$ cat config.mk
export PLATFORM = ihp-sg13g2
export DESIGN_NAME = uart_tx_arbiter
export DESIGN_NICKNAME = d
export VERILOG_FILES = /design/src/rtl/uart_pkg.sv /design/src/rtl/uart_baud_tick.sv /design/src/rtl/uart_tx_arbiter.sv
export SDC_FILE = /design/constraint.sdc
export NUM_CORES = 1
export LEC_CHECK = 0
export ABC_AREA = 1
export BUFFER_PORTS_ARGS = -buffer_cell sg13g2_buf_2
export CAP_MARGIN = 10
export CORE_ASPECT_RATIO = 1.1
export CORE_MARGIN = 35
export CORE_UTILIZATION = 35
export DETAILED_ROUTE_END_ITERATION = 7
export GPL_TIMING_DRIVEN = 0
export PLACE_DENSITY = 0.64
export REMOVE_ABC_BUFFERS = 1
export SLEW_MARGIN = 10
export SYNTH_ARGS = -nofsm -noshare
export SYNTH_HDL_FRONTEND = slang
export SYNTH_SLANG_ARGS = --single-unit
$ cat constraint.sdc
create_clock -name CLOCK_50 -period 3.1 [get_ports CLOCK_50]
set_input_delay 0.155 -clock CLOCK_50 [delete_from_list [all_inputs] [get_ports CLOCK_50]]
set_output_delay 0.155 -clock CLOCK_50 [all_outputs]
set_load 0.1 [all_outputs]
$ cat src/rtl/uart_pkg.sv
// Shared types and constants for the two-requester UART transmitter.
// UART_ARB_PARITY_EN adds an even-parity bit (11-bit frame).
package uart_pkg;

  typedef enum logic [2:0] {
    IDLE   = 3'd0,
    START  = 3'd1,
    DATA   = 3'd2,
    PARITY = 3'd3,
    STOP   = 3'd4
  } state_e;

  localparam int unsigned DEF_CLKS_PER_BIT = 5208;
  localparam int unsigned DATA_BITS        = 8;

`ifdef UART_ARB_PARITY_EN
  localparam int unsigned FRAME_BITS = 11;
`else
  localparam int unsigned FRAME_BITS = 10;
`endif

endpackage

$ cat src/rtl/uart_baud_tick.sv
// Bit-period counter: counts 0..CLKS_PER_BIT-1 and flags the last cycle of a bit.
module uart_baud_tick
  import uart_pkg::*;
#(
  parameter int unsigned CLKS_PER_BIT = DEF_CLKS_PER_BIT,
  parameter int unsigned CNT_W        = 16
) (
  input  logic i_clk,
  input  logic i_reset,
  input  logic i_clear,
  output logic o_bit_done_c
);

  logic [CNT_W-1:0] r_cnt;

  assign o_bit_done_c = (r_cnt == CNT_W'(CLKS_PER_BIT - 1));

  // Wrap on bit end so every state/bit change starts from zero.
  always_ff @(posedge i_clk) begin
    if (i_reset || i_clear || o_bit_done_c) begin
      r_cnt <= '0;
    end else begin
      r_cnt <= r_cnt + CNT_W'(1);
    end
  end

endmodule

$ cat src/rtl/uart_tx_arbiter.sv
// Round-robin arbiter for two byte requesters driving one UART tx line.
// Optional macro: UART_ARB_PARITY_EN (even parity bit after the data bits).
module uart_tx_arbiter
  import uart_pkg::*;
#(
  parameter int unsigned CLKS_PER_BIT = DEF_CLKS_PER_BIT,
  parameter int unsigned CNT_W        = 16
) (
  input  logic       CLOCK_50,
  input  logic       reset,
  input  logic [1:0] req,
  input  logic [7:0] data0,
  input  logic [7:0] data1,
  output logic [1:0] grant,
  output logic       busy,
  output logic       cur_src,
  output logic       tx
);

  state_e      r_state;
  logic [7:0]  r_data;
  logic [2:0]  r_bit_idx;
  logic        r_rr;
  logic [1:0]  r_grant;
  logic        r_busy;
  logic        r_src;
  logic        r_tx;
  logic        w_bit_done;
  logic        w_win;

  uart_baud_tick #(
    .CLKS_PER_BIT (CLKS_PER_BIT),
    .CNT_W        (CNT_W)
  ) u_baud (
    .i_clk        (CLOCK_50),
    .i_reset      (reset),
    .i_clear      (r_state == IDLE),
    .o_bit_done_c (w_bit_done)
  );

  // r_rr holds the preferred requester when both ask at once.
  always_comb begin
    w_win = 1'b0;
    if (req == 2'b11) begin
      w_win = r_rr;
    end else begin
      w_win = req[1];
    end
  end

  // tx and busy are registered from the current state, so they trail it by one cycle.
  always_ff @(posedge CLOCK_50) begin
    if (reset) begin
      r_state   <= IDLE;
      r_data    <= '0;
      r_bit_idx <= '0;
      r_rr      <= 1'b0;
      r_grant   <= '0;
      r_busy    <= 1'b0;
      r_src     <= 1'b0;
      r_tx      <= 1'b1;
    end else begin
      r_grant <= '0;
      r_busy  <= (r_state != IDLE);
      case (r_state)
        IDLE: begin
          r_tx <= 1'b1;
          if (req != 2'b00) begin
            r_grant   <= w_win ? 2'b10 : 2'b01;
            r_src     <= w_win;
            r_data    <= w_win ? data1 : data0;
            r_rr      <= ~w_win;
            r_bit_idx <= '0;
            r_state   <= START;
          end
        end
        START: begin
          r_tx <= 1'b0;
          if (w_bit_done) begin
            r_bit_idx <= '0;
            r_state   <= DATA;
          end
        end
        DATA: begin
          r_tx <= r_data[r_bit_idx];
          if (w_bit_done) begin
            if (r_bit_idx == 3'd7) begin
`ifdef UART_ARB_PARITY_EN
              r_state <= PARITY;
`else
              r_state <= STOP;
`endif
            end else begin
              r_bit_idx <= r_bit_idx + 3'd1;
            end
          end
        end
`ifdef UART_ARB_PARITY_EN
        PARITY: begin
          r_tx <= ^r_data;
          if (w_bit_done) begin
            r_state <= STOP;
          end
        end
`endif
        STOP: begin
          r_tx <= 1'b1;
          if (w_bit_done) begin
            r_state <= IDLE;
          end
        end
        default: begin
          r_tx    <= 1'b1;
          r_state <= IDLE;
        end
      endcase
    end
  end

  assign grant   = r_grant;
  assign busy    = r_busy;
  assign cur_src = r_src;
  assign tx      = r_tx;

endmodule
==> summary.md, run 1 <==
| Metric | Value |
|---|---|
| Worst Path Required | 3210 ps |
| RSZ-0062 raised after global routing | no |
| Worst path bufs/invs | 0 |
| Arr. time, crit path | 1600 ps |
| Hold_buf cts | 0 |
| Clock slew at reported path FFs | 40 ps |
| Sequential cell area | 1760 µm² |
| Cell Rows | 26 |
| Top post-synthesis cells by count | dfrbpq_1, nand2_1, inv_1 |
| Tap Cells | 0 |
| Port bufs | 24 |
| Boundary Pins | 25 |
| Seq/Total Area, Yosys | 53.4% |
| Worst VDD drop | 2440 µV |
| Fin crit share | 48.0% |
| Run status | complete, no violations |
| Drt pass-1 iters | 4 |
| Filler Cells Inserted | 580 |
| Routability cong. | 0.526 |
| Clock Skews | 3.60 ps |
| FF-to-FF setup slack | 1610 ps |
| Post-DR vias/cell | 4.91 |
| Antenna cells | 0 |
| CP Max Fanout | 4 |
| WP depth | 9 |
| Postcts setup bufs | 0 |
| CTS H-tree lvls | 3 |
| Measured slew at the worst slew-check pin | 219 ps |
| CTS tree | done |
| Register-to-Register Path Depth | 9 |
| Slew HR | 91.3% |
| Worst Hold Class | in2reg |
| Num CTS Buffers | 9 |
| Final setup fails | 0 |
| Avg WL per Cell | 19.0 µm |
| Starting Density | 36.5% |
| Post-synth cell types | 23 |
| Total grt overflow | 0 |
| Worst-Skew Late Latency | 230 ps |
| Yosys top cell by area | dfrbpq_1 |
| Fin. Hold Viols | 0 |
| Max-fanout violation count | 0 |
| Worst Setup Start Kind | register |
| Finished Cell Area | 3960 µm² |
| Largest cells by area after synthesis | dfrbpq_1, nand2_1, nor2_1, a21oi_1, nand2b_1 |
| Crit. End Element | register |
| Fmax | 672 MHz |
| Mean Syn Cell Area | 14.9 µm² |
| Drt initial violations | 71 |
| Largest net degree at the start of global routing | 9 |
| Synthesized netlist cell count | 222 |
| Area grow syn2layout | 20.0% |
| Most Frequent Cell on Critical Path | nor3_2 |
| Die area | 28,000 µm² |
| TNS Setup | 0 ps |
| Tmin final | 1490 ps |
| Synthesized cell area | 3300 µm² |
| YS warnings | 1 |
| Top_reg_cell synth | dfrbpq_1 |
| Post-DP Area | 3810 µm² |
| Min-Delay Path Depth | 2 |
| Via count | 1,467 |
| Placed insts | 286 |
| Total clock sinks | 36 |
| Area of the multi-input gates | 1340 µm² |
| Clock root cell | buf_4 |
| PwrDens | 313 nW/µm² |
| Slowest-stage cell, CP | nand4_1 |
| DRT antenna net count | 0 |
| Bufs on Longest Clock Path | 2 |
| Post_cts resized | 0 |
| Core ar. | 9060 µm² |
| Post-synth top area share | 53.4% |
| Slowest Stage Delay on Critical Path | 230 ps |
| Die X | 163 µm |
| Final instance count without filler cells | 299 |
| Nets | 317 |
| All-Layer GR Usage | 2.96% |
| Die outline height | 172 µm |
| Final wirelength | 5670 µm |
| Share of layout cells above drive strength 1 | 14.0% |
| Leakage | 327 nW |
| Critical path's top delay family | simple AND/OR/NAND/NOR gates |
| # DRC | 0 |
| Post-DP HPWL | 4550 µm |
| Final Max Slew Viols | 0 |
| Worst path cell trace | nand2_2 -> nor3_2 -> nand4_1 -> nor3_2 -> nand4_1 -> nor3_2 -> nand2_2 -> nand2b_2 -> nor2b_2 |
| Initial antenna violation count | 0 |
| #FFs+latches synth | 36 |
| Vias in the first global route | 1,512 |
| Setup CP Type | reg2reg |
| Top-count cell post-synth | dfrbpq_1 |
| First-pass GRT wire length | 8860 µm |
| Max_cap viols | 0 |
## metrics by stage
| step | utilization, % | setup slack, ps | total power (W) | hold slack (ps) |
|---|---|---|---|---|
| after detailed placement | 42.1 | 1610 | 0.00103 | 283 |
| after CTS | 43.8 | 1590 | 0.00126 | 34.4 |
| after global placement | 41.4 | 1640 | 0.00101 | 273 |
| after global routing | 43.8 | 1470 | 0.00131 | 24.2 |
| final | 43.8 | 1610 | 0.00124 | 45.5 |
| after floorplan | - | 1800 | 0.000950 | 208 |
## final timing paths
check                              from                          end
min reg2reg  u_baud.r_cnt[0]$_SDFF_PP0_   u_baud.r_cnt[0]$_SDFF_PP0_
min                               reset    r_bit_idx[0]$_SDFFE_PP0P_
max          u_baud.r_cnt[0]$_SDFF_PP0_  u_baud.r_cnt[15]$_SDFF_PP0_
max reg2reg  u_baud.r_cnt[0]$_SDFF_PP0_  u_baud.r_cnt[15]$_SDFF_PP0_
## flip-flops by register name, summed over array words and instances, names as in the netlist
register	cells
busy	1
cur_src	1
grant	2
r_bit_idx	3
r_data	8
r_rr	1
r_state	3
tx	1
u_baud.r_cnt	16
## cell type report
type / instances / share of cell area [%]
multi-input cells: 152 / 33.9
tie cells: 36 / 6.59
clock buffers: 9 / 3.30
clock inverters: 4 / 0.549
flip-flops and latches: 36 / 44.5
repair buffers: 33 / 7.14
inverters: 29 / 4.03
## cells in the final DEF, fill, tap and decap left out, drive strengths merged
master  synthesis  layout
buf             4      42
a21oi          18      18
nor4            1       1
a221oi          1       1
dfrbpq         36      36
nand2          31      31
nor2           26      26
nand3          17      17
tiehi           1      36
xnor2           1       1
nand2b         18      18
nand3b          1       1
nor2b           7       7
nor3           15      15
inv            29      33
and2            1       1
nand4           4       4
o21ai          11      11
## routing by layer
| metal | global-route usage, % | routed length (µm) | vias to the layer above |
|---|---|---|---|
| Metal1 | - | - | 863 |
| Metal2 | 6.79 | 2770 | 588 |
| Metal3 | 5.19 | 2830 | 16 |
| Metal4 | 0 | 70 | 0 |
| Metal5 | 0 | 0 | - |
## worst register-to-register path: cells and delay by family, from the launching register on
family	cells	stage delay [ps]
flops	1	210
simple gates	9	1170
## power by group
group          internal (W)  total [W]  switching (W)
logic             0.0000900   0.000281       0.000191
registers          0.000716   0.000741      0.0000254
clock network      0.000110   0.000220       0.000110
## cells by family after synthesis
kind of cell	share of synthesized area, %
XOR/XNOR	0.439
other	0.220
AND/OR/NAND/NOR	31.9
flip-flops	53.4
AO/OA/AOI/OAI	8.40
buffers and inverters	5.71
Power figures use the tool's default switching activity.
==> run 2: changes to the inputs <==
ABC_AREA = 0   (was 1)
PLACE_DENSITY = 0.65   (was 0.64)
clock period = 1.2 ns   (was 3.1 ns; I/O delays follow)
==> summary.md, run 2 <==
| Metric | Value |
|---|---|
| Clock power frac | 22.6% (was 17.7%) |
| Nets | 340 (was 317) |
| Comb pwr share | 9.2% (was 22.6%) |
| Die area | 29,900 µm² (was 28,000 µm²) |
| DR top layer | Metal4 (unchanged) |
| Slowest-stage cell, CP | dfrbpq_1 (was nand4_1) |
| Bufs on Longest Clock Path | 2 (unchanged) |
| Worst Hold Class | in2reg (unchanged) |
| All-Layer GR Usage | 3.27% (was 2.96%) |
| Slew HR | 90.9% (was 91.3%) |
| Final Max Slew Viols | 0 (unchanged) |
| WHS | 112 ps (was 45.5 ps) |
| Post-synth cell types | 26 (was 23) |
| Final wirelength | 6990 µm (was 5670 µm) |
| Synthesized cell area | 3690 µm² (was 3300 µm²) |
| RSZ-0062 raised after global routing | no (unchanged) |
| Avg WL per Cell | 21.7 µm (was 19.0 µm) |
| PwrDens | 566 nW/µm² (was 313 nW/µm²) |
| Worst Path Required | 1310 ps (was 3210 ps) |
| RR Endpoint | u_baud.r_cnt[5]$_SDFF_PP0_ (was u_baud.r_cnt[15]$_SDFF_PP0_) |
| Worst setup path start | u_baud.r_cnt[8]$_SDFF_PP0_ (was u_baud.r_cnt[0]$_SDFF_PP0_) |
| Measured slew at the worst slew-check pin | 229 ps (was 219 ps) |
| CP Max Fanout | 8 (was 4) |
| CTS H-tree lvls | 3 (unchanged) |
| Leakage | 354 nW (was 327 nW) |
| Hold path start | data0[7] (was reset) |
| Mean Syn Cell Area | 15.3 µm² (was 14.9 µm²) |
| Fin. Hold Viols | 0 (unchanged) |
| Die X | 168 µm (was 163 µm) |
| # DRC | 0 (unchanged) |
| Run status | complete, no violations (unchanged) |
| Fmax | 894 MHz (was 672 MHz) |
| Post-DP Area | 4170 µm² (was 3810 µm²) |
| Post-route setup slack | 81.1 ps (was 1610 ps) |
| Routability cong. | 0.491 (was 0.526) |
| Die outline height | 178 µm (was 172 µm) |
| Top_reg_cell synth | dfrbpq_1 (unchanged) |
| Boundary Pins | 25 (unchanged) |
| Part of the power in registers | 68.2% (was 59.7%) |
| Switch share | 17.9% (was 26.2%) |
| Core ar. | 9940 µm² (was 9060 µm²) |
| Clock slew at reported path FFs | 40 ps (about the same) |
| Drt initial violations | 87 (was 71) |
| Total clock sinks | 36 (unchanged) |
| Max-fanout violation count | 0 (unchanged) |
| Metal4 Wirelength | 115 µm (was 70 µm) |
| Most frequent cells in the layout | nor2_1, dfrbpq_1, tiehi, buf_2, nor3_1 (was dfrbpq_1, tiehi, inv_1, nand2_1, nor2_1) |
| Sw Pwr | 0.000447 W (was 0.000326 W) |
| First-pass GRT wire length | 11,100 µm (was 8860 µm) |
| Port bufs | 24 (unchanged) |
| Yosys top cell by area | dfrbpq_1 (unchanged) |
| Starting Density | 37.1% (was 36.5%) |
| Via count | 1,784 (was 1,467) |
| Power Internal | 0.00205 W (was 0.000916 W) |
| Setup CP Type | reg2reg (unchanged) |
| YS warnings | 1 (unchanged) |
| Reg2reg start | u_baud.r_cnt[8]$_SDFF_PP0_ (was u_baud.r_cnt[0]$_SDFF_PP0_) |
| Filler Cells Inserted | 641 (was 580) |
| #FFs+latches synth | 36 (unchanged) |
| Area grow syn2layout | 19.2% (was 20.0%) |
| Crit. End Element | register (unchanged) |
| Clock Skews | 5.65 ps (was 3.60 ps) |
| Tmin final | 1120 ps (was 1490 ps) |
| Tap Cells | 0 (unchanged) |
| Max_cap viols | 0 (unchanged) |
| Vias in the first global route | 1,788 (was 1,512) |
| Post-DP HPWL | 5390 µm (was 4550 µm) |
| Seq/Total Area, Yosys | 47.7% (was 53.4%) |
| Top flop regs | u_baud.r_cnt (16), r_data (8) (unchanged) |
| Tot Pwr | 0.00249 W (was 0.00124 W) |
| Total grt overflow | 0 (unchanged) |
| Final setup fails | 0 (unchanged) |
| Arr. time, crit path | 1230 ps (was 1600 ps) |
| Slowest Stage Delay on Critical Path | 260 ps (was 230 ps) |
| Initial antenna violation count | 0 (unchanged) |
| Top post-synthesis cells by count | dfrbpq_1, nor2_1, nor3_1 (was dfrbpq_1, nand2_1, inv_1) |
| Antenna cells | 0 (unchanged) |
| Register-to-Register Path Depth | 5 (was 9) |
| FF-to-FF setup slack | 80 ps (was 1610 ps) |
| Largest Register | u_baud.r_cnt (unchanged) |
| Worst Setup Start Kind | register (unchanged) |
| Worst VDD drop | 3680 µV (was 2440 µV) |
| Drt pass-1 iters | 4 (unchanged) |
| Max FFs per register | 16 (unchanged) |
| DR WL Metal3 | 2830 µm (about the same) |
| Clock root cell | buf_4 (unchanged) |
| Num CTS Buffers | 9 (unchanged) |
| Worst path cell trace | nor4_2 -> nand3_1 -> o21ai_1 -> buf_4 -> nor2_1 (was nand2_2 -> nor3_2 -> nand4_1 -> nor3_2 -> nand4_1 -> nor3_2 -> nand2_2 -> nand2b_2 -> nor2b_2) |
| Fin crit share | 93.2% (was 48.0%) |
| Largest cells by area after synthesis | dfrbpq_1, nor2_1, nor3_1, and3_1, xnor2_1 (was dfrbpq_1, nand2_1, nor2_1, a21oi_1, nand2b_1) |
| Worst hold endpoint | r_data[7]$_SDFFE_PP0P_ (was r_bit_idx[0]$_SDFFE_PP0P_) |
| Post-DR vias/cell | 5.54 (was 4.91) |
| Worst-Skew Late Latency | 230 ps (about the same) |
| DRT Metal2 WL | 4040 µm (was 2770 µm) |
| Min-Delay Path Depth | 5 (was 2) |
| Post-synth top area share | 47.7% (was 53.4%) |
| Setup WS pre-CTS | -122 ps (was 1610 ps) |
| Cell Rows | 27 (was 26) |
| Synthesized netlist cell count | 241 (was 222) |
| DRT antenna net count | 0 (unchanged) |
| Share of layout cells above drive strength 1 | 12.4% (was 14.0%) |
| CTS tree | done (unchanged) |
| Finished Cell Area | 4400 µm² (was 3960 µm²) |
| TNS Setup | 0 ps (unchanged) |
| Largest net degree at the start of global routing | 9 (unchanged) |
-- run 2: metal layers --
layer	up-vias	GRT usage, %
Metal4	0	0
Metal3	30	4.81
Metal2	776	8.71
Metal5	-	0
Metal1	978	-
-- run 2: power by group through the flow --
| stage | Combinational, W | Sequential (W) | Clock (W) |
|---|---|---|---|
| finish | 0.000229 | 0.00170 | 0.000565 |
| global route | 0.000254 | 0.00170 | 0.000643 |
| CTS | 0.000226 | 0.00170 | 0.000587 |
| detailed placement | 0.000222 | 0.00172 | 0 |
| global placement | 0.000203 | 0.00172 | 0 |
| floorplan | 0.000106 | 0.00175 | 0 |
-- run 2: kinds of logic (layout without fill, tap and decap cells) --
| group | after synthesis | in the layout | synth area share [%] |
|---|---|---|---|
| buf+inv | 28 | 74 | 5.16 |
| compound gates | 27 | 27 | 7.02 |
| other cells | 1 | 36 | 0.196 |
| xor+xnor | 15 | 15 | 5.89 |
| mux | 1 | 1 | 1.03 |
| simple gates | 133 | 133 | 33.0 |
| flops | 36 | 36 | 47.7 |
-- run 2: area by class of cell --
cell class / count / area, µm² / share of cell area [%]
Sequential cell: 36 / 1760 / 40.0
Clock buffer: 9 / 131 / 2.97
Inverter: 16 / 87.1 / 1.98
Multi-Input combinational cell: 176 / 1740 / 39.5
Clock inverter: 4 / 21.8 / 0.494
Tie cell: 36 / 261 / 5.93
Timing Repair Buffer: 45 / 399 / 9.06
-- run 2: what timing repair did --
item | CTS | global route
setup endpoints to repair | 17 | 23
hold buffers | 1 | 0
setup buffers | 3 | 2
pin swaps | 2 | 2
endpoints found under the hold margin | 2 | 0
resized for setup | 1 | 5
-- run 2: worst max-delay path by stage --
stage                                       end  cells after the start
floorplan           u_baud.r_cnt[10]$_SDFF_PP0_                      4
global placement     u_baud.r_cnt[4]$_SDFF_PP0_                      4
detailed placement   u_baud.r_cnt[4]$_SDFF_PP0_                      5
CTS                      r_data[5]$_SDFFE_PP0P_                      5
global route        u_baud.r_cnt[13]$_SDFF_PP0_                      5
finish               u_baud.r_cnt[5]$_SDFF_PP0_                      5
-- run 2: per-stage QoR --
stage / utilization, % / std cells
after CTS: 43.9 / 320
after detailed placement: 41.9 / 303
after floorplan: - / 264
final: 44.3 / 322
after global routing: 44.3 / 322
after global placement: 40.9 / 288
-- run 2: worst max-delay path: cells and delay by family (launching register included) --
| family | cells | cell delay, ps |
|---|---|---|
| AOI/OAI and AO/OA | 1 | 170 |
| buffers and inverters | 1 | 160 |
| DFF | 1 | 260 |
| and+or+nand+nor | 3 | 420 |
==> run 3: changes to the inputs <==
CORE_UTILIZATION = 52   (was 35)
PLACE_DENSITY = 0.87   (was 0.65)
TNS_END_PERCENT = 10   (was not set)
==> summary.md, run 3 (synthesized netlist as in run 2, its figures left out) <==
| Metric | Value |
|---|---|
| Largest net degree at the start of global routing | 9 (unchanged) |
| Via count | 1,833 (was 1,784) |
| Fin crit share | 92.6% (was 93.2%) |
| Worst VDD drop | 8170 µV (was 3680 µV) |
| Total clock sinks | 36 (unchanged) |
| Critical path's top delay family | simple AND/OR/NAND/NOR gates (unchanged) |
| TNS Setup | 0 ps (unchanged) |
| Worst Path Required | 1310 ps (about the same) |
| # DRC | 0 (unchanged) |
| Comb pwr share | 9.1% (was 9.2%) |
| Final wirelength | 6870 µm (was 6990 µm) |
| Final setup fails | 0 (unchanged) |
| Slowest-stage cell, CP | dfrbpq_1 (unchanged) |
| Metal4 Wirelength | 231 µm (was 115 µm) |
| Clock Skews | 7.95 ps (was 5.65 ps) |
| First-pass GRT wire length | 11,000 µm (was 11,100 µm) |
| Post-DP Area | 4160 µm² (was 4170 µm²) |
| Worst path bufs/invs | 1 (unchanged) |
| Antenna cells | 0 (unchanged) |
| Total grt overflow | 0 (unchanged) |
| Worst path cell trace | nor4_2 -> nand3_1 -> o21ai_1 -> buf_2 -> nor2_1 (was nor4_2 -> nand3_1 -> o21ai_1 -> buf_4 -> nor2_1) |
| Core ar. | 6670 µm² (was 9940 µm²) |
| Initial antenna violation count | 0 (unchanged) |
| Final core occ | 65.8% (was 44.3%) |
| Die area | 23,800 µm² (was 29,900 µm²) |
| DRT antenna net count | 0 (unchanged) |
| Setup WS pre-CTS | -69.6 ps (was -122 ps) |
| Fin. Hold Viols | 0 (unchanged) |
| Setup CP Type | reg2reg (unchanged) |
| DRT Metal2 WL | 3610 µm (was 4040 µm) |
| Die outline height | 158 µm (was 178 µm) |
| Port bufs | 24 (unchanged) |
| CP Max Fanout | 8 (unchanged) |
| Boundary Pins | 25 (unchanged) |
| Bufs on Longest Clock Path | 2 (unchanged) |
| Slowest Stage Delay on Critical Path | 260 ps (about the same) |
| Worst Setup Start Kind | register (unchanged) |
| Drt initial violations | 73 (was 87) |
| Starting Density | 55.4% (was 37.1%) |
| Measured slew at the worst slew-check pin | 224 ps (was 229 ps) |
| Final Max Slew Viols | 0 (unchanged) |
| PwrDens | 568 nW/µm² (was 566 nW/µm²) |
| Worst Hold Class | in2reg (unchanged) |
| GR Layer Usage Metal3 | 6.58% (was 4.81%) |
| Clock root cell | buf_4 (unchanged) |
| Largest Register | u_baud.r_cnt (unchanged) |
| Most frequent cells in the layout | nor2_1, dfrbpq_1, tiehi, buf_2, nor3_1 (unchanged) |
| DR WL Metal3 | 3030 µm (was 2830 µm) |
| Worst-Skew Late Latency | 220 ps (was 230 ps) |
| Sw Pwr | 0.000448 W (was 0.000447 W) |
| Die X | 150 µm (was 168 µm) |
| Metal4 usage | 0% (unchanged) |
| All-Layer GR Usage | 4.01% (was 3.27%) |
| CTS tree | done (unchanged) |
| Drt pass-1 iters | 4 (unchanged) |
| Num CTS Buffers | 9 (unchanged) |
| Nets | 339 (was 340) |
| Top flop regs | u_baud.r_cnt (16), r_data (8) (unchanged) |
| Post-DP HPWL | 5230 µm (was 5390 µm) |
| Slew HR | 91.1% (was 90.9%) |
| Clock power frac | 22.7% (was 22.6%) |
| Crit. End Element | register (unchanged) |
| Tmin final | 1110 ps (was 1120 ps) |
| Area grow syn2layout | 18.8% (was 19.2%) |
| Fmax | 900 MHz (was 894 MHz) |
| Arr. time, crit path | 1220 ps (was 1230 ps) |
| Routability cong. | 0.512 (was 0.491) |
| Tap Cells | 0 (unchanged) |
| Avg WL per Cell | 21.4 µm (was 21.7 µm) |
| Power Internal | 0.00204 W (was 0.00205 W) |
| Finished Cell Area | 4390 µm² (was 4400 µm²) |
| Share of layout cells above drive strength 1 | 12.1% (was 12.4%) |
| Cell Rows | 22 (was 27) |
| Metal2 Track Usage GR | 9.72% (was 8.71%) |
| Max-fanout violation count | 0 (unchanged) |
| Max_cap viols | 0 (unchanged) |
| Switch share | 18.0% (was 17.9%) |
| Clock slew at reported path FFs | 40 ps (about the same) |
| Part of the power in registers | 68.2% (about the same) |
| Busiest grt layer | Metal2 (unchanged) |
| Post-route setup slack | 88.8 ps (was 81.1 ps) |
| Leakage | 159 nW (was 354 nW) |
| Max FFs per register | 16 (unchanged) |
| CTS H-tree lvls | 3 (unchanged) |
| Run status | complete, no violations (unchanged) |
| Post-DR vias/cell | 5.71 (was 5.54) |
| Vias in the first global route | 1,867 (was 1,788) |
run 3: cell types whose count changed in the layout (fill, tap and decap cells not counted), sizes merged:
cell  before  now
buf       53   52
run 3: area by class of cell:
class / instances / area [µm²]
clock buffer: 9 / 131
clock inverter: 4 / 21.8
fill: 345 / 2280
inverter: 16 / 87.1
multi-input combinational: 176 / 1740
sequential: 36 / 1760
tie: 36 / 261
timing repair buffer: 44 / 385
run 3: tightest hold or removal path: cells and delay by family:
kind	cells	cell delay, ps
simple gates	2	130
buf+inv	2	90
compound gates	1	30
run 3: worst paths after layout:
| check | start | endpoint | slack [ps] | cells past startpoint |
|---|---|---|---|---|
| max reg2reg | u_baud.r_cnt[8]$_SDFF_PP0_ | u_baud.r_cnt[4]$_SDFF_PP0_ | 90 | 5 |
| min reg2reg | cur_src$_SDFFE_PP0P_ | cur_src$_SDFFE_PP0P_ | 310 | 2 |
| max | u_baud.r_cnt[8]$_SDFF_PP0_ | u_baud.r_cnt[4]$_SDFF_PP0_ | 90 | 5 |
| min | data0[5] | r_data[5]$_SDFFE_PP0P_ | 120 | 5 |
run 3: stage by stage:
step,hold WS [ps],cells,total power (W)
after floorplan,113,264,0.00185
after global routing,110,321,0.00257
after detailed placement,212,302,0.00194
after CTS,107,318,0.00250
after global placement,288,288,0.00192
final,119,321,0.00249
run 3: repair_timing:
item / CTS / global route
setup buffers: 2 / 3
resized for setup: 2 / 2
setup endpoints to repair: 15 / 19
hold buffers: 1 / 0
pin swaps: 2 / 2
hold endpoints to repair: 2 / 0
run 3: per-layer routing:
layer | vias to the layer above | share of wire, %
Metal5 | - | 0
Metal3 | 63 | 44
Metal4 | 0 | 3.4
Metal1 | 974 | -
Metal2 | 796 | 53
run 3: power by group through the flow:
stage                     sequential, W  combinational [W]  clock [W]
after detailed placement        0.00172           0.000219          0
after floorplan                 0.00175           0.000106          0
after CTS                       0.00170           0.000222   0.000577
after global placement          0.00172           0.000199          0
final                           0.00170           0.000227   0.000565
after global routing            0.00170           0.000248   0.000621
